Note: the PDK is modified. The flow below ran on IHP SG13G2 with a modified .lib file, in which the cells' delays, pin capacitances and power were randomly rescaled. The results are therefore not those of the original IHP SG13G2. The other PDK files (.lef, .gds, wire RC) are unchanged.

File: src/rtl/fp_mat_writeback.sv
// Avalon-MM write master: streams words from local matrix RAM to consecutive SDRAM addresses.
// Optional FP_WB_CHECKSUM_EN adds a running XOR of accepted write data, readable at status word 1.
//
// state | meaning
// IDLE  | waiting for a custom-instruction start
// RUN   | fetching from RAM and writing to SDRAM
// DRAIN | all RAM reads issued, flushing remaining writes
// FIN   | transfer complete, irq held until a status read
module fp_mat_writeback #(
   parameter logic [10:0] DEFAULT_WORDS = 11'd256,
   parameter logic [10:0] MAX_WORDS     = 11'd1024
) (
   input  logic        clk,
   input  logic        reset_n,
   input  logic        start,
   input  logic [31:0] dataa,
   input  logic [31:0] datab,
   output logic        done,
   output logic [31:0] result,
   output logic [23:0] address,
   output logic        write,
   output logic [31:0] writedata,
   input  logic        waitrequest,
   output logic [9:0]  ram_rdaddress,
   output logic        ram_rden,
   input  logic [31:0] ram_q,
   input  logic        status_read,
   input  logic        status_address,
   output logic [31:0] status_readdata,
   output logic        irq
);

   typedef enum logic [1:0] {IDLE, RUN, DRAIN, FIN} state_t;
   state_t state, state_nxt;

   logic [23:0] base;
   logic [10:0] n_words, fetch_cnt, wr_cnt, req_words, load_idx;
   logic [31:0] buf0, buf1, checksum_val;
   logic [1:0]  occ;
   logic        rd_inflight;
   logic        accept, wr_free, busy, load, push, pop, last_accept, start_ok;
   logic        unused_bits;

   assign unused_bits   = ^{dataa[31:24], dataa[1:0], datab[31:11]};
   assign req_words     = datab[10:0];
   assign ram_rdaddress = fetch_cnt[9:0];
   assign busy          = (state == RUN) || (state == DRAIN);
   assign start_ok      = start && (state == IDLE);
   assign accept        = write && !waitrequest;
   assign wr_free       = !write || accept;
   // The write register is refilled from the buffer head, or straight from ram_q when the buffer is empty.
   assign load          = busy && wr_free && ((occ != 2'd0) || rd_inflight);
   assign pop           = load && (occ != 2'd0);
   assign push          = rd_inflight && !(load && (occ == 2'd0));
   assign last_accept   = accept && (wr_cnt == n_words - 11'd1);
   assign load_idx      = wr_cnt + {10'd0, accept};

   always_ff @(posedge clk or negedge reset_n) begin
      if (!reset_n) state <= IDLE;
      else          state <= state_nxt;
   end

   always_comb begin
      state_nxt = state;
      ram_rden  = 1'b0;
      case (state)
         IDLE:  if (start) state_nxt = RUN;
         RUN: begin
            // Reads in flight count against the buffer so a stalled write can never overflow it.
            ram_rden = (fetch_cnt < n_words) && ((occ + {1'b0, rd_inflight}) < 2'd2);
            if (fetch_cnt == n_words) state_nxt = DRAIN;
         end
         DRAIN: if (last_accept) state_nxt = FIN;
         FIN:   if (status_read) state_nxt = IDLE;
         default: state_nxt = IDLE;
      endcase
   end

   always_ff @(posedge clk or negedge reset_n) begin
      if (!reset_n) begin
         base        <= '0;
         n_words     <= '0;
         fetch_cnt   <= '0;
         wr_cnt      <= '0;
         occ         <= '0;
         buf0        <= '0;
         buf1        <= '0;
         rd_inflight <= 1'b0;
         write       <= 1'b0;
         address     <= '0;
         writedata   <= '0;
      end else begin
         rd_inflight <= ram_rden;
         if (start_ok) begin
            base      <= {dataa[23:2], 2'b00};
            n_words   <= (req_words == 11'd0) ? DEFAULT_WORDS :
                         ((req_words > MAX_WORDS) ? MAX_WORDS : req_words);
            fetch_cnt <= '0;
            wr_cnt    <= '0;
            occ       <= '0;
         end else begin
            if (ram_rden) fetch_cnt <= fetch_cnt + 11'd1;
            if (accept)   wr_cnt    <= wr_cnt + 11'd1;
            case ({push, pop})
               2'b10: begin
                  if (occ == 2'd0) buf0 <= ram_q;
                  else             buf1 <= ram_q;
                  occ <= occ + 2'd1;
               end
               2'b01: begin
                  buf0 <= buf1;
                  occ  <= occ - 2'd1;
               end
               2'b11: begin
                  if (occ == 2'd2) begin
                     buf0 <= buf1;
                     buf1 <= ram_q;
                  end else begin
                     buf0 <= ram_q;
                  end
               end
               default: ;
            endcase
         end
         if (load) begin
            write     <= 1'b1;
            writedata <= (occ != 2'd0) ? buf0 : ram_q;
            address   <= base + {11'd0, load_idx, 2'b00};
         end else if (accept) begin
            write     <= 1'b0;
         end
      end
   end

   always_ff @(posedge clk or negedge reset_n) begin
      if (!reset_n) begin
         done            <= 1'b0;
         result          <= '0;
         irq             <= 1'b0;
         status_readdata <= '0;
      end else begin
         if (start) begin
            done <= 1'b1;
            case (state)
               IDLE:    result <= 32'd0;
               FIN:     result <= 32'd3;
               default: result <= 32'd1;
            endcase
         end else begin
            done <= 1'b0;
            if (state == IDLE) result <= 32'd999;
         end
         if ((state == DRAIN) && last_accept)    irq <= 1'b1;
         else if ((state == FIN) && status_read) irq <= 1'b0;
         if (status_read)
            status_readdata <= status_address ? checksum_val : {busy, 20'd0, wr_cnt};
      end
   end

`ifdef FP_WB_CHECKSUM_EN
   logic [31:0] checksum;
   always_ff @(posedge clk or negedge reset_n) begin
      if (!reset_n)      checksum <= '0;
      else if (start_ok) checksum <= '0;
      else if (accept)   checksum <= checksum ^ writedata;
   end
   assign checksum_val = checksum;
`else
   assign checksum_val = 32'h0;
`endif

endmodule

File: config.mk
export PLATFORM = ihp-sg13g2
export DESIGN_NAME = fp_mat_writeback
export DESIGN_NICKNAME = d
export VERILOG_FILES = /design/src/rtl/fp_mat_writeback.sv
export SDC_FILE = /design/constraint.sdc
export NUM_CORES = 1
export LEC_CHECK = 0
export BUFFER_PORTS_ARGS = -buffer_cell sg13g2_buf_1
export CAP_MARGIN = 20
export CORE_MARGIN = 22
export CORE_UTILIZATION = 56
export CTS_CLUSTER_DIAMETER = 40
export DETAILED_ROUTE_END_ITERATION = 8
export LIB_FILES = /design/modified/sg13g2_stdcell_typ_1p20V_25C.lib
export PLACE_DENSITY = 0.95
export SLEW_MARGIN = 10
export SYNTH_ARGS = -nofsm -noshare
export SYNTH_HDL_FRONTEND = slang
export SYNTH_SLANG_ARGS = --single-unit
File: constraint.sdc
create_clock -name clk -period 8.3 [get_ports clk]
set_input_delay 0.415 -clock clk [delete_from_list [all_inputs] [get_ports clk]]
set_output_delay 0.415 -clock clk [all_outputs]
set_load 0.01 [all_outputs]
File: ihp-sg13g2_excerpts/config.mk
# From ihp-sg13g2/config.mk (excerpt)
# A value set with ?= is a default, which the design's own settings replace.
export DONT_USE_CELLS += \
sg13g2_lgcp_1 \
sg13g2_sighold \
sg13g2_slgcp_1 \
sg13g2_dfrbp_2
export IO_PLACER_V ?= Metal2
export IO_PLACER_H ?= Metal3
export MIN_ROUTING_LAYER    ?= Metal2
export MAX_ROUTING_LAYER    ?= Metal5
File: ihp-sg13g2_excerpts/tech.lef
# From ihp-sg13g2/lef/sg13g2_tech.lef (excerpt)
LAYER Metal1
  TYPE ROUTING ;
  DIRECTION HORIZONTAL ;
  PITCH 0.42 ;
  WIDTH 0.16 ;
END Metal1
LAYER Metal2
  TYPE ROUTING ;
  DIRECTION VERTICAL ;
  PITCH 0.48 ;
  WIDTH 0.20 ;
END Metal2
LAYER Metal3
  TYPE ROUTING ;
  DIRECTION HORIZONTAL ;
  PITCH 0.42 ;
  WIDTH 0.20 ;
END Metal3
LAYER Metal4
  TYPE ROUTING ;
  DIRECTION VERTICAL ;
  PITCH 0.48 ;
  WIDTH 0.20 ;
END Metal4
LAYER Metal5
  TYPE ROUTING ;
  DIRECTION HORIZONTAL ;
  PITCH 0.42 ;
  WIDTH 0.20 ;
END Metal5
# From ihp-sg13g2/lef/sg13g2_stdcell.lef (excerpt)
SITE CoreSite
  CLASS CORE ;
  SIZE 0.48 BY 3.78 ;
END CoreSite
File: ihp-sg13g2_excerpts/setRC.tcl
# From ihp-sg13g2/setRC.tcl (excerpt)
# kohm/um and pF/um, for estimates until the routed wires are extracted.
set_layer_rc -layer Metal2 -resistance 2.53519E-03 -capacitance 1.69121E-04
set_layer_rc -layer Metal3 -resistance 1.54329E-03 -capacitance 1.82832E-04
set_layer_rc -layer Metal4 -resistance 6.31424E-04 -capacitance 1.66454E-04
set_layer_rc -layer Metal5 -resistance 6.84051E-04 -capacitance 8.57431E-05
set_wire_rc -signal -resistance 2.07259E-03 -capacitance 1.73072E-04
set_wire_rc -clock -resistance 2.48603E-03 -capacitance 1.44812E-04
File: ihp-sg13g2_excerpts/modified/cells.lib
/* modified .lib (not the original values) */
/* Excerpt of the modified library that the flow read. Cells: for some kinds of gate, the type with
   the most total area after synthesis of the first run. It also covers part of the worst setup path
   after layout of the first run. Delay tables are given for some arcs of that path, cut to the rows
   and columns near its slews and loads. Where several tables fit an arc's edges, the slowest sets
   its delay; tables that set no delay on this path are left out. Further tables are examples, with
   their first few index points only. Other cells, attributes and tables are omitted. */
/* /design/modified/sg13g2_stdcell_typ_1p20V_25C.lib (modified) */
library (sg13g2_stdcell_typ_1p20V_25C) {
  delay_model : table_lookup;
  capacitive_load_unit (1,pf);
  leakage_power_unit : "1pW";
  time_unit : "1ns";
  voltage_unit : "1V";
  nom_voltage : 1.2;
  power_lut_template (POWER_7x7ds1) {
    variable_1 : input_transition_time;
    variable_2 : total_output_net_capacitance;
  }
  lu_table_template (TIMING_DELAY_7x7ds1) {
    variable_1 : input_net_transition;
    variable_2 : total_output_net_capacitance;
  }
  power_lut_template (passive_POWER_7x1ds1) {
    variable_1 : input_transition_time;
  }
  cell (sg13g2_a21oi_1) {
    area : 9.072;
    cell_leakage_power : 88.1473;
    pin (Y) {
      direction : "output";
      function : "!((A1*A2)+B1)";
      internal_power () {
        related_pin : "B1";
        rise_power (POWER_7x7ds1) {
          index_1 ("0.0186, 0.0966, 0.174");
          index_2 ("0.001, 0.0234, 0.039");
          values ( \
            "0.00182997, 0.00219508, 0.0021614", \
            "0.00178146, 0.00199201, 0.0020312", \
            "0.00190712, 0.00192954, 0.0019781" \
          );
        }
      }
    }
    pin (A1) {
      direction : "input";
      capacitance : 0.00322489;
    }
    pin (A2) {
      direction : "input";
      capacitance : 0.00326295;
    }
    pin (B1) {
      direction : "input";
      capacitance : 0.00307977;
    }
  }
  cell (sg13g2_a21oi_2) {
    area : 14.5152;
    pin (Y) {
      direction : "output";
      function : "!((A1*A2)+B1)";
      timing () {
        related_pin : "A2";
        timing_sense : negative_unate;
        timing_type : combinational;
        cell_rise (TIMING_DELAY_7x7ds1) {
          index_1 ("0.0966, 0.174, 0.3294");
          index_2 ("0.001, 0.0468");
          values ( \
            "0.138246, 0.385187", \
            "0.166382, 0.434176", \
            "0.202476, 0.520714" \
          );
        }
      }
    }
    pin (A1) {
      direction : "input";
      capacitance : 0.00621995;
    }
    pin (A2) {
      direction : "input";
      capacitance : 0.0065059;
    }
    pin (B1) {
      direction : "input";
      capacitance : 0.00603492;
    }
  }
  cell (sg13g2_and2_1) {
    area : 9.072;
    cell_leakage_power : 134.858;
    pin (X) {
      direction : "output";
      function : "(A*B)";
      timing () {
        related_pin : "A";
        timing_sense : positive_unate;
        timing_type : combinational;
        cell_fall (TIMING_DELAY_7x7ds1) {
          index_1 ("0.174, 0.3294");
          index_2 ("0.001, 0.0234");
          values ( \
            "0.141892, 0.217302", \
            "0.179411, 0.259505" \
          );
        }
      }
    }
    pin (A) {
      direction : "input";
      capacitance : 0.00322905;
    }
    pin (B) {
      direction : "input";
      capacitance : 0.00322087;
    }
  }
  cell (sg13g2_buf_1) {
    area : 7.2576;
    cell_leakage_power : 80.5314;
    pin (X) {
      direction : "output";
      function : "A";
      timing () {
        related_pin : "A";
        timing_sense : positive_unate;
        timing_type : combinational;
        cell_fall (TIMING_DELAY_7x7ds1) {
          index_1 ("0.0186, 0.0966, 0.174");
          index_2 ("0.0234, 0.039");
          values ( \
            "0.176941, 0.234149", \
            "0.233103, 0.290419", \
            "0.268081, 0.325576" \
          );
        }
      }
    }
    pin (A) {
      direction : "input";
      capacitance : 0.00278397;
    }
  }
  cell (sg13g2_dfrbpq_1) {
    area : 48.9888;
    cell_leakage_power : 699.407;
    pin (Q) {
      direction : "output";
      function : "IQ";
      timing () {
        related_pin : "CLK";
        timing_sense : non_unate;
        timing_type : rising_edge;
        cell_fall (TIMING_DELAY_7x7ds1) {
          index_1 ("0.0186, 0.0966");
          index_2 ("0.001, 0.0234");
          values ( \
            "0.29777, 0.403598", \
            "0.370355, 0.476426" \
          );
        }
      }
    }
    pin (CLK) {
      direction : "input";
      capacitance : 0.0025758;
      internal_power () {
        rise_power (passive_POWER_7x1ds1) {
          index_1 ("0.0186, 0.0966, 0.174");
          values ( \
            "0.00972118, 0.00938124, 0.00940447" \
          );
        }
      }
    }
    pin (D) {
      direction : "input";
      capacitance : 0.00132025;
    }
    pin (RESET_B) {
      direction : "input";
      capacitance : 0.00473059;
    }
    ff (IQ,IQN) {
      clear : "RESET_B'";
      clocked_on : "CLK";
      next_state : "D";
    }
  }
  cell (sg13g2_inv_1) {
    area : 5.4432;
    cell_leakage_power : 47.8824;
    pin (Y) {
      direction : "output";
      function : "!(A)";
      timing () {
        related_pin : "A";
        timing_sense : negative_unate;
        timing_type : combinational;
        cell_rise (TIMING_DELAY_7x7ds1) {
          index_1 ("0.0186, 0.0966, 0.174");
          index_2 ("0.001, 0.0234");
          values ( \
            "0.0405125, 0.167247", \
            "0.0784718, 0.250937", \
            "0.0974348, 0.317229" \
          );
        }
      }
    }
    pin (A) {
      direction : "input";
      capacitance : 0.0030395;
    }
  }
  cell (sg13g2_mux2_1) {
    area : 18.144;
    cell_leakage_power : 364.582;
    pin (X) {
      direction : "output";
      function : "(!S*A0)+(S*A1)";
      timing () {
        related_pin : "A0";
        timing_sense : positive_unate;
        timing_type : combinational;
        cell_rise (TIMING_DELAY_7x7ds1) {
          index_1 ("0.0186, 0.0966");
          index_2 ("0.001, 0.0234");
          values ( \
            "0.0855388, 0.162", \
            "0.12399, 0.200812" \
          );
        }
      }
      internal_power () {
        related_pin : "S";
        rise_power (POWER_7x7ds1) {
          index_1 ("0.0186, 0.0966");
          index_2 ("0.001, 0.0234");
          values ( \
            "0.00626297, 0.00652559", \
            "0.00619995, 0.00644924" \
          );
        }
      }
    }
    pin (A0) {
      direction : "input";
      capacitance : 0.00261372;
    }
    pin (A1) {
      direction : "input";
      capacitance : 0.00271153;
    }
    pin (S) {
      direction : "input";
      capacitance : 0.00474729;
    }
  }
  cell (sg13g2_nand2_1) {
    area : 7.2576;
    cell_leakage_power : 97.4947;
    pin (Y) {
      direction : "output";
      function : "!(A*B)";
    }
    pin (A) {
      direction : "input";
      capacitance : 0.00349198;
    }
    pin (B) {
      direction : "input";
      capacitance : 0.00360353;
    }
  }
  cell (sg13g2_nand4_1) {
    area : 10.8864;
    pin (Y) {
      direction : "output";
      function : "!(A*B*C*D)";
      timing () {
        related_pin : "C";
        timing_sense : negative_unate;
        timing_type : combinational;
        cell_fall (TIMING_DELAY_7x7ds1) {
          index_1 ("0.0966, 0.174, 0.3294");
          index_2 ("0.001, 0.0234, 0.039");
          values ( \
            "0.153066, 0.419169, 0.598638", \
            "0.179234, 0.457228, 0.63771", \
            "0.217886, 0.525587, 0.711832" \
          );
        }
      }
    }
    pin (A) {
      direction : "input";
      capacitance : 0.00347395;
    }
    pin (B) {
      direction : "input";
      capacitance : 0.00364251;
    }
    pin (C) {
      direction : "input";
      capacitance : 0.00366517;
    }
    pin (D) {
      direction : "input";
      capacitance : 0.0036292;
    }
  }
  cell (sg13g2_nor2_1) {
    area : 7.2576;
    cell_leakage_power : 103.654;
    pin (Y) {
      direction : "output";
      function : "!(A+B)";
    }
    pin (A) {
      direction : "input";
      capacitance : 0.00419614;
    }
    pin (B) {
      direction : "input";
      capacitance : 0.0040283;
    }
  }
  cell (sg13g2_nor3_2) {
    area : 16.3296;
    pin (Y) {
      direction : "output";
      function : "!(A+B+C)";
      timing () {
        related_pin : "B";
        timing_sense : negative_unate;
        timing_type : combinational;
        cell_rise (TIMING_DELAY_7x7ds1) {
          index_1 ("0.0966, 0.174, 0.3294");
          index_2 ("0.001, 0.0468");
          values ( \
            "0.111555, 0.37311", \
            "0.129756, 0.405844", \
            "0.152271, 0.468345" \
          );
        }
      }
    }
    pin (A) {
      direction : "input";
      capacitance : 0.00794837;
    }
    pin (B) {
      direction : "input";
      capacitance : 0.00793748;
    }
    pin (C) {
      direction : "input";
      capacitance : 0.00768915;
    }
  }
  cell (sg13g2_o21ai_1) {
    area : 9.072;
    cell_leakage_power : 150.702;
    pin (Y) {
      direction : "output";
      function : "!((A1+A2)*B1)";
      timing () {
        related_pin : "A1";
        timing_sense : negative_unate;
        timing_type : combinational;
        cell_fall (TIMING_DELAY_7x7ds1) {
          index_1 ("0.3294, 0.6408");
          index_2 ("0.001, 0.0234");
          values ( \
            "0.171664, 0.392005", \
            "0.211892, 0.505825" \
          );
        }
      }
    }
    pin (A1) {
      direction : "input";
      capacitance : 0.00310183;
    }
    pin (A2) {
      direction : "input";
      capacitance : 0.00307335;
    }
    pin (B1) {
      direction : "input";
      capacitance : 0.00295286;
    }
  }
  cell (sg13g2_or2_1) {
    area : 9.072;
    cell_leakage_power : 152.81;
    pin (X) {
      direction : "output";
      function : "(A+B)";
      timing () {
        related_pin : "A";
        timing_sense : positive_unate;
        timing_type : combinational;
        cell_rise (TIMING_DELAY_7x7ds1) {
          index_1 ("0.0186, 0.0966, 0.174");
          index_2 ("0.001, 0.0234, 0.039");
          values ( \
            "0.100333, 0.217767, 0.295078", \
            "0.166484, 0.28485, 0.362255", \
            "0.209145, 0.329058, 0.40639" \
          );
        }
      }
    }
    pin (A) {
      direction : "input";
      capacitance : 0.00237;
    }
    pin (B) {
      direction : "input";
      capacitance : 0.00220524;
    }
  }
  cell (sg13g2_tielo) {
    area : 7.2576;
    cell_leakage_power : 45.6999;
    pin (L_LO) {
      direction : "output";
      function : "0";
    }
  }
  cell (sg13g2_xnor2_1) {
    area : 14.5152;
    cell_leakage_power : 233.72;
    pin (Y) {
      direction : "output";
      function : "!(A^B)";
    }
    pin (A) {
      direction : "input";
      capacitance : 0.00663371;
    }
    pin (B) {
      direction : "input";
      capacitance : 0.00600421;
    }
  }
  cell (sg13g2_xor2_1) {
    area : 14.5152;
    pin (X) {
      direction : "output";
      function : "(A^B)";
      timing () {
        related_pin : "B";
        timing_sense : positive_unate;
        timing_type : combinational;
        when : "!A";
        cell_fall (TIMING_DELAY_7x7ds1) {
          index_1 ("0.174, 0.3294");
          index_2 ("0.001, 0.0234");
          values ( \
            "0.172129, 0.254592", \
            "0.211001, 0.297489" \
          );
        }
      }
    }
    pin (A) {
      direction : "input";
      capacitance : 0.00677942;
    }
    pin (B) {
      direction : "input";
      capacitance : 0.00606002;
    }
  }
}
Results with the modified .lib:
* Use of the excerpt's cells after synthesis of the first run
** Instances and area
- dfrbpq_1 :: number 196, area of all instances 9601.8 um^2
- a21oi_1 :: number 163, area of all instances 1478.7 um^2
- mux2_1 :: number 73, area of all instances 1324.5 um^2
- nor2_1 :: number 135, area of all instances 979.8 um^2
- buf_1 :: number 134, area of all instances 972.5 um^2
- and2_1 :: number 72, area of all instances 653.2 um^2
- xnor2_1 :: number 44, area of all instances 638.7 um^2
- o21ai_1 :: number 57, area of all instances 517.1 um^2
- nand2_1 :: number 50, area of all instances 362.9 um^2
- xor2_1 :: number 18, area of all instances 261.3 um^2
- nand4_1 :: number 11, area of all instances 119.8 um^2
- inv_1 :: number 21, area of all instances 114.3 um^2
- or2_1 :: number 5, area of all instances 45.4 um^2
- nor3_2 :: number 2, area of all instances 32.7 um^2
- a21oi_2 :: number 2, area of all instances 29.0 um^2
- tielo :: number 1, area of all instances 7.3 um^2
- types not in the excerpt (19) :: number 153, area of all instances 1652.7 um^2
- total :: number 1137, area of all instances 18791.5 um^2

* Cell delays on the worst setup path of the routed design of the first run
Extracted parasitics: loads include the wires, and delays are computed at the effective capacitance, not at the whole load.
** Launch
- Kind :: flip-flop to flip-flop
- Launch clock arrival :: 0.7182 ns
** Arcs
- dfrbpq_1 :: timing arc CLK -> Q, edges rise -> fall, input wire delay 0.0000 ns, input transition 0.0474 ns, load capacitance 0.0227 pF, arc delay 0.4271 ns, output arrival 1.1453 ns
- buf_1 :: timing arc A -> X, edges fall -> fall, input wire delay 0.0002 ns, input transition 0.1480 ns, load capacitance 0.0336 pF, arc delay 0.2936 ns, output arrival 1.4391 ns
- and2_1 :: timing arc A -> X, edges fall -> fall, input wire delay 0.0004 ns, input transition 0.1811 ns, load capacitance 0.0102 pF, arc delay 0.1748 ns, output arrival 1.6143 ns
- buf_1 :: timing arc A -> X, edges fall -> fall, input wire delay 0.0001 ns, input transition 0.0587 ns, load capacitance 0.0354 pF, arc delay 0.2496 ns, output arrival 1.8640 ns
- a221oi_1 :: timing arc A2 -> Y, edges fall -> rise, input wire delay 0.0006 ns, input transition 0.1886 ns, load capacitance 0.0144 pF, arc delay 0.5192 ns, output arrival 2.3838 ns
- a221oi_1 :: timing arc B2 -> Y, edges rise -> fall, input wire delay 0.0001 ns, input transition 0.4464 ns, load capacitance 0.0115 pF, arc delay 0.3827 ns, output arrival 2.7666 ns
- nor3_2 :: timing arc B -> Y, edges fall -> rise, input wire delay 0.0002 ns, input transition 0.2880 ns, load capacitance 0.0120 pF, arc delay 0.2196 ns, output arrival 2.9864 ns
- nand2_2 :: timing arc A -> Y, edges rise -> fall, input wire delay 0.0001 ns, input transition 0.1693 ns, load capacitance 0.0134 pF, arc delay 0.1442 ns, output arrival 3.1307 ns
- a221oi_1 :: timing arc B1 -> Y, edges fall -> rise, input wire delay 0.0001 ns, input transition 0.1158 ns, load capacitance 0.0184 pF, arc delay 0.5034 ns, output arrival 3.6343 ns
- o21ai_1 :: timing arc A1 -> Y, edges rise -> fall, input wire delay 0.0003 ns, input transition 0.5205 ns, load capacitance 0.0133 pF, arc delay 0.3416 ns, output arrival 3.9762 ns
- a21oi_2 :: timing arc A2 -> Y, edges fall -> rise, input wire delay 0.0002 ns, input transition 0.2396 ns, load capacitance 0.0162 pF, arc delay 0.2775 ns, output arrival 4.2538 ns
- buf_1 :: timing arc A -> X, edges rise -> rise, input wire delay 0.0001 ns, input transition 0.1923 ns, load capacitance 0.0377 pF, arc delay 0.3514 ns, output arrival 4.6054 ns
- nand4_1 :: timing arc C -> Y, edges rise -> fall, input wire delay 0.0008 ns, input transition 0.2618 ns, load capacitance 0.0075 pF, arc delay 0.2865 ns, output arrival 4.8927 ns
- xor2_1 :: timing arc B -> X, edges fall -> fall, input wire delay 0.0001 ns, input transition 0.2004 ns, load capacitance 0.0080 pF, arc delay 0.2047 ns, output arrival 5.0975 ns
- a21oi_2 :: timing arc A2 -> Y, edges fall -> rise, input wire delay 0.0001 ns, input transition 0.1198 ns, load capacitance 0.0018 pF, arc delay 0.1513 ns, output arrival 5.2489 ns
** End of the path
- Arrival time :: 5.2489 ns
- Data required time :: 8.7736 ns
- Path slack :: 3.5247 ns

Results with the modified .lib:
==> results of run 1 <==
==> flip-flops by register name (all words and copies together) (netlist names) <==
| register | flops |
|---|---|
| irq | 1 |
| n_words | 11 |
| done | 1 |
| state | 2 |
| rd_inflight | 1 |
| result | 3 |
| buf1 | 32 |
| status_readdata | 12 |
| fetch_cnt | 11 |
| wr_cnt | 11 |
| writedata | 32 |
| address | 22 |
| base | 22 |
| write | 1 |
| occ | 2 |
| buf0 | 32 |
==> synth_stat cells, types with 6 or more instances <==
cell	count
nor3_1	16
xor2_1	18
nand2_1	50
xnor2_1	44
o21ai_1	57
mux2_1	73
a21o_1	9
nor2b_1	26
a22oi_1	6
nand3b_1	7
inv_1	21
nand2b_1	27
nor2_1	135
and2_1	72
a221oi_1	8
a21oi_1	163
nand4_1	11
nor4_1	8
buf_1	134
nand3_1	23
dfrbpq_1	196
==> layout make-up <==
cell class / instances / area (um^2) / share of cell area [%]
timing repair buffer: 321 / 2830 / 12.7
sequential: 196 / 9600 / 43.0
clock buffer: 53 / 1530 / 6.87
inverter: 22 / 122 / 0.545
multi-input combinational: 773 / 7900 / 35.4
tie: 46 / 334 / 1.50
==> cell usage in the layout, fill, tap and decap left out, types with 2 or more instances in the layout <==
master | netlist | routed
nand3_1 | 23 | 23
and4_1 | 5 | 5
and3_1 | 3 | 3
a21oi_1 | 163 | 163
tielo | 1 | 46
nand3b_1 | 7 | 7
buf_1 | 134 | 270
dlygate4sd3_1 | 0 | 55
nand2b_1 | 27 | 27
buf_8 | 3 | 33
nand4_1 | 11 | 11
mux2_1 | 73 | 73
a22oi_1 | 6 | 6
nor3_2 | 2 | 2
xor2_1 | 18 | 18
inv_1 | 21 | 21
a21o_1 | 9 | 9
nor2_1 | 135 | 135
nand2_1 | 50 | 50
buf_16 | 1 | 16
a221oi_1 | 8 | 8
or2_1 | 5 | 5
a21oi_2 | 2 | 2
o21ai_1 | 57 | 57
dfrbpq_1 | 196 | 196
nor4_1 | 8 | 8
and2_1 | 72 | 72
nor3_1 | 16 | 16
nor2b_1 | 26 | 26
xnor2_1 | 44 | 44
==> path summary, 6_finish.rpt <==
check                              startpoint                  to  slack, ns  cells after the start
max reg2reg                         wr_cnt[0]         address[21]       3.52                     14
min reg2reg                status_readdata[0]  status_readdata[0]       0.54                      1
min in group asynchronous             reset_n         address[13]       0.15                      1
max in group asynchronous             reset_n            buf0[15]       5.58                      7
max                                 wr_cnt[0]         address[21]       3.52                     14
min                                 ram_q[30]            buf1[30]       0.03                      2
==> logic make-up after synthesis <==
family                 count (synthesis)  synth area share, %
AND/OR/NAND/NOR                      393                 17.8
AO/OA/AOI/OAI                        245                 12.3
flip-flops                           196                 51.1
buffers and inverters                167                 6.84
multiplexers                          73                 7.05
XOR/XNOR                              62                 4.79
other                                  1               0.0386
==> routing by layer <==
layer	up-vias	global-route usage [%]	wire length, um
Metal1	4434	-	-
Metal2	4040	27.7	22500
Metal3	326	14.3	16000
Metal4	0	0.377	1940
Metal5	-	0	0
==> critical path, cell delays in order, from the launching register on <==
cell      delay [ns]
dfrbpq_1        0.43
buf_1           0.29
and2_1          0.17
buf_1           0.25
a221oi_1        0.52
a221oi_1        0.38
nor3_2          0.22
nand2_2         0.14
a221oi_1        0.50
o21ai_1         0.34
a21oi_2         0.28
buf_1           0.35
nand4_1         0.29
xor2_1          0.20
a21oi_2         0.15
==> power by group through the flow <==
stage | clock network, mW | logic [mW] | registers, mW
2_1_floorplan | 0 | 0.897 | 1.83
3_3_place_gp | 0 | 1.14 | 1.88
5_1_grt | 0.693 | 1.40 | 1.92
4_1_cts | 0.654 | 1.23 | 1.88
3_5_place_dp | 0 | 1.20 | 1.89
6_report | 0.651 | 1.25 | 1.89
==> results_dict.tcl, run 1 <==
set metrics [dict create \
    status "complete, but fails checks" \
    violations "fanout limit" \
    n_fill_cell 1467 \
    cts_tree "built" \
    finalHoldViolations 0 \
    fin_ws_ns 3.52 \
    avgSynthCellArea_um2 16.5 \
    relSlewSlack_pct 68.7 \
    postSynthCellCount 1137 \
    ys_ff_latch 196 \
    seq_area_frac_synth_pct 51.1 \
    wl_per_cell_um 28.6 \
    yosysTopAreaCell "dfrbpq_1" \
    ys_types 35 \
    chipWidth_um 227 \
    cts_setup_buffers 0 \
    final_util_pct 67.3 \
    fin_crit_ns 4.78 \
    drv_fanout 1 \
    htree_levels 5 \
    p_int_mw 2.44 \
    cap_viol_max_count 0 \
    layout-drive-gt1-share_pct 3.90 \
    clkPwrFrac_pct 17.2 \
    fin_worst_skew_ns 0.0253 \
    cts_buffers 49 \
    p_total_mw 3.78 \
    cts_hold_buf 47 \
    p_leak_nw 763 \
    dieHeight_um 227 \
    yosysTopAreaCellShare_pct 51.1 \
    grt-ovfl-total 0 \
    cts_resized 0 \
    drc_errors 0 \
    pre_cts_ws_ns 3.64 \
    seqPwrFrac_pct 49.9 \
    antenna_found_initial 0 \
    clkTransAtPathRegs_ns 0.05 \
    layout.cells.non_filler 1411 \
    grt_pass1_vias 8717 \
    drt_wl_total_mm 40.4 \
    fmax_mhz 209 \
    design_area_um2 22300 \
    clock_path_buffers 3 \
    cts_root_buf "buf_8" \
    antenna_left 0 \
    die-area_um2 51600 \
    gp_congestion 0.565 \
    setup-tns-final_ns 0 \
    syn_area_um2 18800 \
    period_share_pct 57.5 \
    power_switching_mw 1.34 \
    dr_total_vias 8800 \
    synth_warnings 1 \
    hold_class "in -> reg" \
    worst_pin_slew_ns 0.786 \
    switching_share_pct 35.5 \
    ir_worst_vdd_mv 1.80 \
    critPathArrivalTime_ns 5.25 \
    fin_hold_ws_ns 0.0331 \
    antennaDiodeCount 0 \
    setup_viol 0 \
    areaGrowthSynthToFinish_pct 18.8 \
    placed_cell_area_um2 19900 \
    start_util_pct 56.6 \
    ioPinCount 236 \
    track_usage_pct 10.2 \
    grt_pass1_wl_mm 61.8 \
    grt_max_degree 17 \
    synth-main-ff-cell "dfrbpq_1" \
    path_max_fanout 8 \
    drtIter0Drc 481 \
    drv_slew 0 \
    combPwrFrac_pct 32.9 \
    synth.area.top_cells "dfrbpq_1 51%, a21oi_1 7.9%, mux2_1 7.0%, nor2_1 5.2%, buf_1 5.2%" \
    dp_hpwl_mm 29.5 \
    portBuffers 158 \
    num_tap_cells 0 \
    place_inst 1303 \
    crit_required_ns 8.77 \
    start_kind "register" \
    core_area_um2 33200 \
    drtPass1Iterations 4 \
    clk_latency_ns 0.74 \
    fin_nets 1511 \
    power_density_nw_per_um2 170 \
    rows 48 \
    end_kind "register" \
    cts.sinks 196 \
    rsz0062_at_grt "false" \
    viasPerCell 6.24 \
    critPathKind "reg -> reg" \
]
Power figures use the tool's default switching activity.
==> inputs of run 2 (changes only) <==
--- a/config.mk
+++ b/config.mk
@@ -5,14 +5,15 @@
 export SDC_FILE = /design/constraint.sdc
 export NUM_CORES = 1
 export LEC_CHECK = 0
+export ABC_AREA = 1
 export BUFFER_PORTS_ARGS = -buffer_cell sg13g2_buf_1
 export CAP_MARGIN = 20
 export CORE_MARGIN = 22
-export CORE_UTILIZATION = 56
+export CORE_UTILIZATION = 50
 export CTS_CLUSTER_DIAMETER = 40
 export DETAILED_ROUTE_END_ITERATION = 8
 export LIB_FILES = /design/modified/sg13g2_stdcell_typ_1p20V_25C.lib
-export PLACE_DENSITY = 0.95
+export PLACE_DENSITY = 0.91
 export SLEW_MARGIN = 10
 export SYNTH_ARGS = -nofsm -noshare
 export SYNTH_HDL_FRONTEND = slang
==> constraint.sdc (replaced) <==
create_clock -name clk -period 3.9 [get_ports clk]
set_input_delay 0.195 -clock clk [delete_from_list [all_inputs] [get_ports clk]]
set_output_delay 0.195 -clock clk [all_outputs]
set_load 0.01 [all_outputs]
Results with the modified .lib:
==> run 2 against run 1 <==
  * Critical path depth grew 8
  * Largest cell class unchanged
  * Die area grew 3.9%
  * Clock skew shrank 0.011 ns
  * Sequential share of layout area grew 0.37 points
  * Via count grew 0.58%
  * Register-to-register slack lost 3.6 ns
  * Synthesized area shrank 6.4%
  * First-iteration DRC count grew 9.8%
  * Global-route usage shrank 0.40 points
  * Flip-flop and latch count is the same
  * Wire length shrank 0.41%
  * Final area shrank 0.72%
  * The run ends with fanout limit, setup timing unresolved
==> results_dict.tcl, run 2 <==
set metrics [dict create \
    status "complete, but fails checks" \
    violations "fanout limit, setup timing" \
    yosysTopAreaCell "dfrbpq_1" \
    layout_commonest_cell "buf_1" \
    dr_total_vias 8851 \
    drt_wl_total_mm 40.2 \
    setup_viol 1 \
    critPathBufInv 3 \
    ioPinCount 236 \
    clkPwrFrac_pct 18.1 \
    power_density_nw_per_um2 348 \
    synth.area.top_cells "dfrbpq_1 55%, o21ai_1 6.5%, nor2_1 5.8%, nand2_1 5.5%, mux2_1 5.0%" \
    synth_warnings 1 \
    rsz0062_at_grt "true" \
    critical-path-top-delay-family "simple AND/OR/NAND/NOR gates" \
    fmax_mhz 254 \
    cp_slowest_cell "dfrbpq_2" \
    r2r_start "wr_cnt[1]" \
    antenna_left 0 \
    grt_max_degree 17 \
    cap_viol_max_count 0 \
    hold_class "in -> async" \
    layout_common_cells "290 x buf_1, 189 x dfrbpq_1, 135 x nor2_1" \
    power_switching_mw 2.71 \
    seq_area_frac_synth_pct 54.6 \
    htree_levels 5 \
    crit_chain "nand2_2 -> nor2_2 -> nand3_1 -> nor2_2 -> inv_2 -> nor2_2 -> inv_4 -> nor2_2 -> xnor2_1 -> and2_1 -> or2_1 -> nor3_2 -> nor2b_2 -> nor3_2 -> nor2b_2 -> nor3_2 -> nand3_1 -> buf_8 -> nor2_2 -> nor2_1 -> o21ai_1 -> nand2_1" \
    track_usage_pct 9.80 \
    avgSynthCellArea_um2 16.0 \
    critical-path-max-stage-delay_ns 0.38 \
    ys_ff_latch 196 \
    rows 49 \
    fin_ws_ns -0.0389 \
    layout-drive-gt1-share_pct 8.39 \
    drv_fanout 1 \
    areaGrowthSynthToFinish_pct 26.0 \
    yosysTopAreaCellShare_pct 54.6 \
    crit_required_ns 4.38 \
    switching_share_pct 35.2 \
    drtPass1Iterations 5 \
    clock_path_buffers 3 \
    grt_pass1_vias 8674 \
    drv_slew 0 \
    reg.largest.list "buf0 x32, buf1 x32, writedata x32" \
    cts_root_buf "buf_8" \
    gp_congestion 0.551 \
    n_fill_cell 1580 \
    cts.sinks 196 \
    antennaDiodeCount 0 \
    grt-ovfl-total 0 \
    num_tap_cells 0 \
    drc_errors 0 \
    reg2reg_depth 22 \
    critPathKind "reg -> reg" \
    finalHoldViolations 0 \
    fin_worst_skew_ns 0.0147 \
    startpoint "wr_cnt[1]" \
    crit_top_cell "nor2_2" \
    antenna_found_initial 0 \
    grt_pass1_wl_mm 61.8 \
    placed_cell_area_um2 19200 \
    synth.most_common_cell "dfrbpq_1" \
    pre_cts_ws_ns -0.120 \
    clkTransAtPathRegs_ns 0.05 \
    postSynthCellCount 1102 \
    viasPerCell 6.04 \
    fin_nets 1566 \
    synth_common_cells "196 x dfrbpq_1, 140 x nor2_1, 134 x nand2_1" \
    wl_per_cell_um 27.4 \
    path_max_fanout 8 \
    worst_pin_slew_ns 0.763 \
    rrSetupSlack_ns -0.04 \
    relSlewSlack_pct 69.6 \
    timing.rr.end "address[19]" \
    ys_types 33 \
    cts_tree "built" \
    p_leak_nw 846 \
    clk_latency_ns 0.73 \
    dp_hpwl_mm 28.9 \
    drtIter0Drc 528 \
    core_area_um2 34700 \
    start_kind "register" \
    ir_worst_vdd_mv 4.65 \
    fin_crit_ns 3.94 \
    cts_buffers 49 \
    end_kind "register" \
    chipWidth_um 232 \
    combPwrFrac_pct 31.9 \
    seqPwrFrac_pct 50.0 \
    synth-main-ff-cell "dfrbpq_1" \
    critPathArrivalTime_ns 4.42 \
    period_share_pct 101 \
    portBuffers 158 \
    syn_area_um2 17600 \
    p_int_mw 5.00 \
    p_total_mw 7.71 \
    start_util_pct 50.7 \
    dieHeight_um 232 \
    design_area_um2 22200 \
    die-area_um2 53600 \
]
==> run 2: changes by cell type in the layout (fill, tap and decap cells not counted), moves of 16 or more <==
cell           before  now
nand2_1            50  130
a21oi_1           163   89
inv_1              21   90
o21ai_1            57  125
and2_1             72    6
mux2_1             73   48
buf_1             270  290
nand2b_1           27    7
dlygate4sd3_1      55   72
nor2_2              0   16
==> run 2: kinds of logic after synthesis <==
| logic type | synth area share [%] |
|---|---|
| AO/OA/AOI/OAI | 12.0 |
| other | 0.0413 |
| multiplexers | 4.95 |
| XOR/XNOR | 3.30 |
| buffers and inverters | 7.83 |
| AND/OR/NAND/NOR | 17.2 |
| flip-flops | 54.6 |
==> run 2: final cells by class <==
type	instances	area [um^2]	share of cell area (%)
timing repair buffer	373	3410	15.4
clock buffer	53	1530	6.92
inverter	105	606	2.74
multi-input combinational	693	6660	30.1
sequential	196	9610	43.4
tie	46	334	1.51
==> run 2: metal layers <==
layer / track usage, % / wire (um) / vias up
Metal5: 0 / 3 / -
Metal4: 0.390 / 2130 / 2
Metal3: 13.2 / 15300 / 342
Metal2: 27.3 / 22800 / 4137
Metal1: - / - / 4370
==> run 2: worst max-delay path by stage <==
stage                       end  slack [ns]  cells after the start
finish              address[19]       -0.04                     22
global route        address[19]       -0.28                     22
CTS                 address[19]        0.02                     23
detailed placement     state[1]       -0.12                     16
global placement       state[1]        0.18                     16
floorplan           address[20]        0.25                     22
==> run 2: what timing repair did <==
| item | 4_1_cts | 5_1_grt |
|---|---|---|
| setup buffers | 4 | 16 |
| hold buffers | 72 | 0 |
| gates cloned | 0 | 0 |
| hold endpoints to repair | 74 | 0 |
| pin swaps | 3 | 19 |
| endpoints found under the setup margin | 3 | 14 |
| gates resized for setup | 5 | 24 |
==> run 2: power groups by stage <==
stage                     Clock, mW  Combinational [mW]  Sequential [mW]
after floorplan                   0                1.54             3.82
after global placement            0                2.15             3.83
after detailed placement          0                2.28             3.86
after CTS                      1.40                2.35             3.84
after global routing           1.49                2.75             3.91
final                          1.40                2.46             3.85
==> run 2: worst reg2reg max path, stage by stage (launching register included) <==
cell and delay, ns:
dfrbpq_2 0.38, nand2_2 0.11, nor2_2 0.08, nand3_1 0.21
nor2_2 0.12, inv_2 0.11, nor2_2 0.15, inv_4 0.09
nor2_2 0.11, xnor2_1 0.26, and2_1 0.20, or2_1 0.27
nor3_2 0.18, nor2b_2 0.11, nor3_2 0.18, nor2b_2 0.11
nor3_2 0.14, nand3_1 0.25, buf_8 0.26, nor2_2 0.09
nor2_1 0.07, o21ai_1 0.08, nand2_1 0.14
==> run 2: metrics by stage <==
stage | setup TNS, ns | cells | utilization, % | hold slack, ns
after detailed placement | -0.169 | 1321 | 55.4 | 0.474
after global placement | 0 | 1321 | 55.4 | 0.472
after floorplan | 0 | 1147 | - | 0.257
final | -0.0389 | 1466 | 63.9 | 0.277
after global routing | -2.08 | 1466 | 63.9 | 0.325
after CTS | 0 | 1450 | 63.3 | 0.333
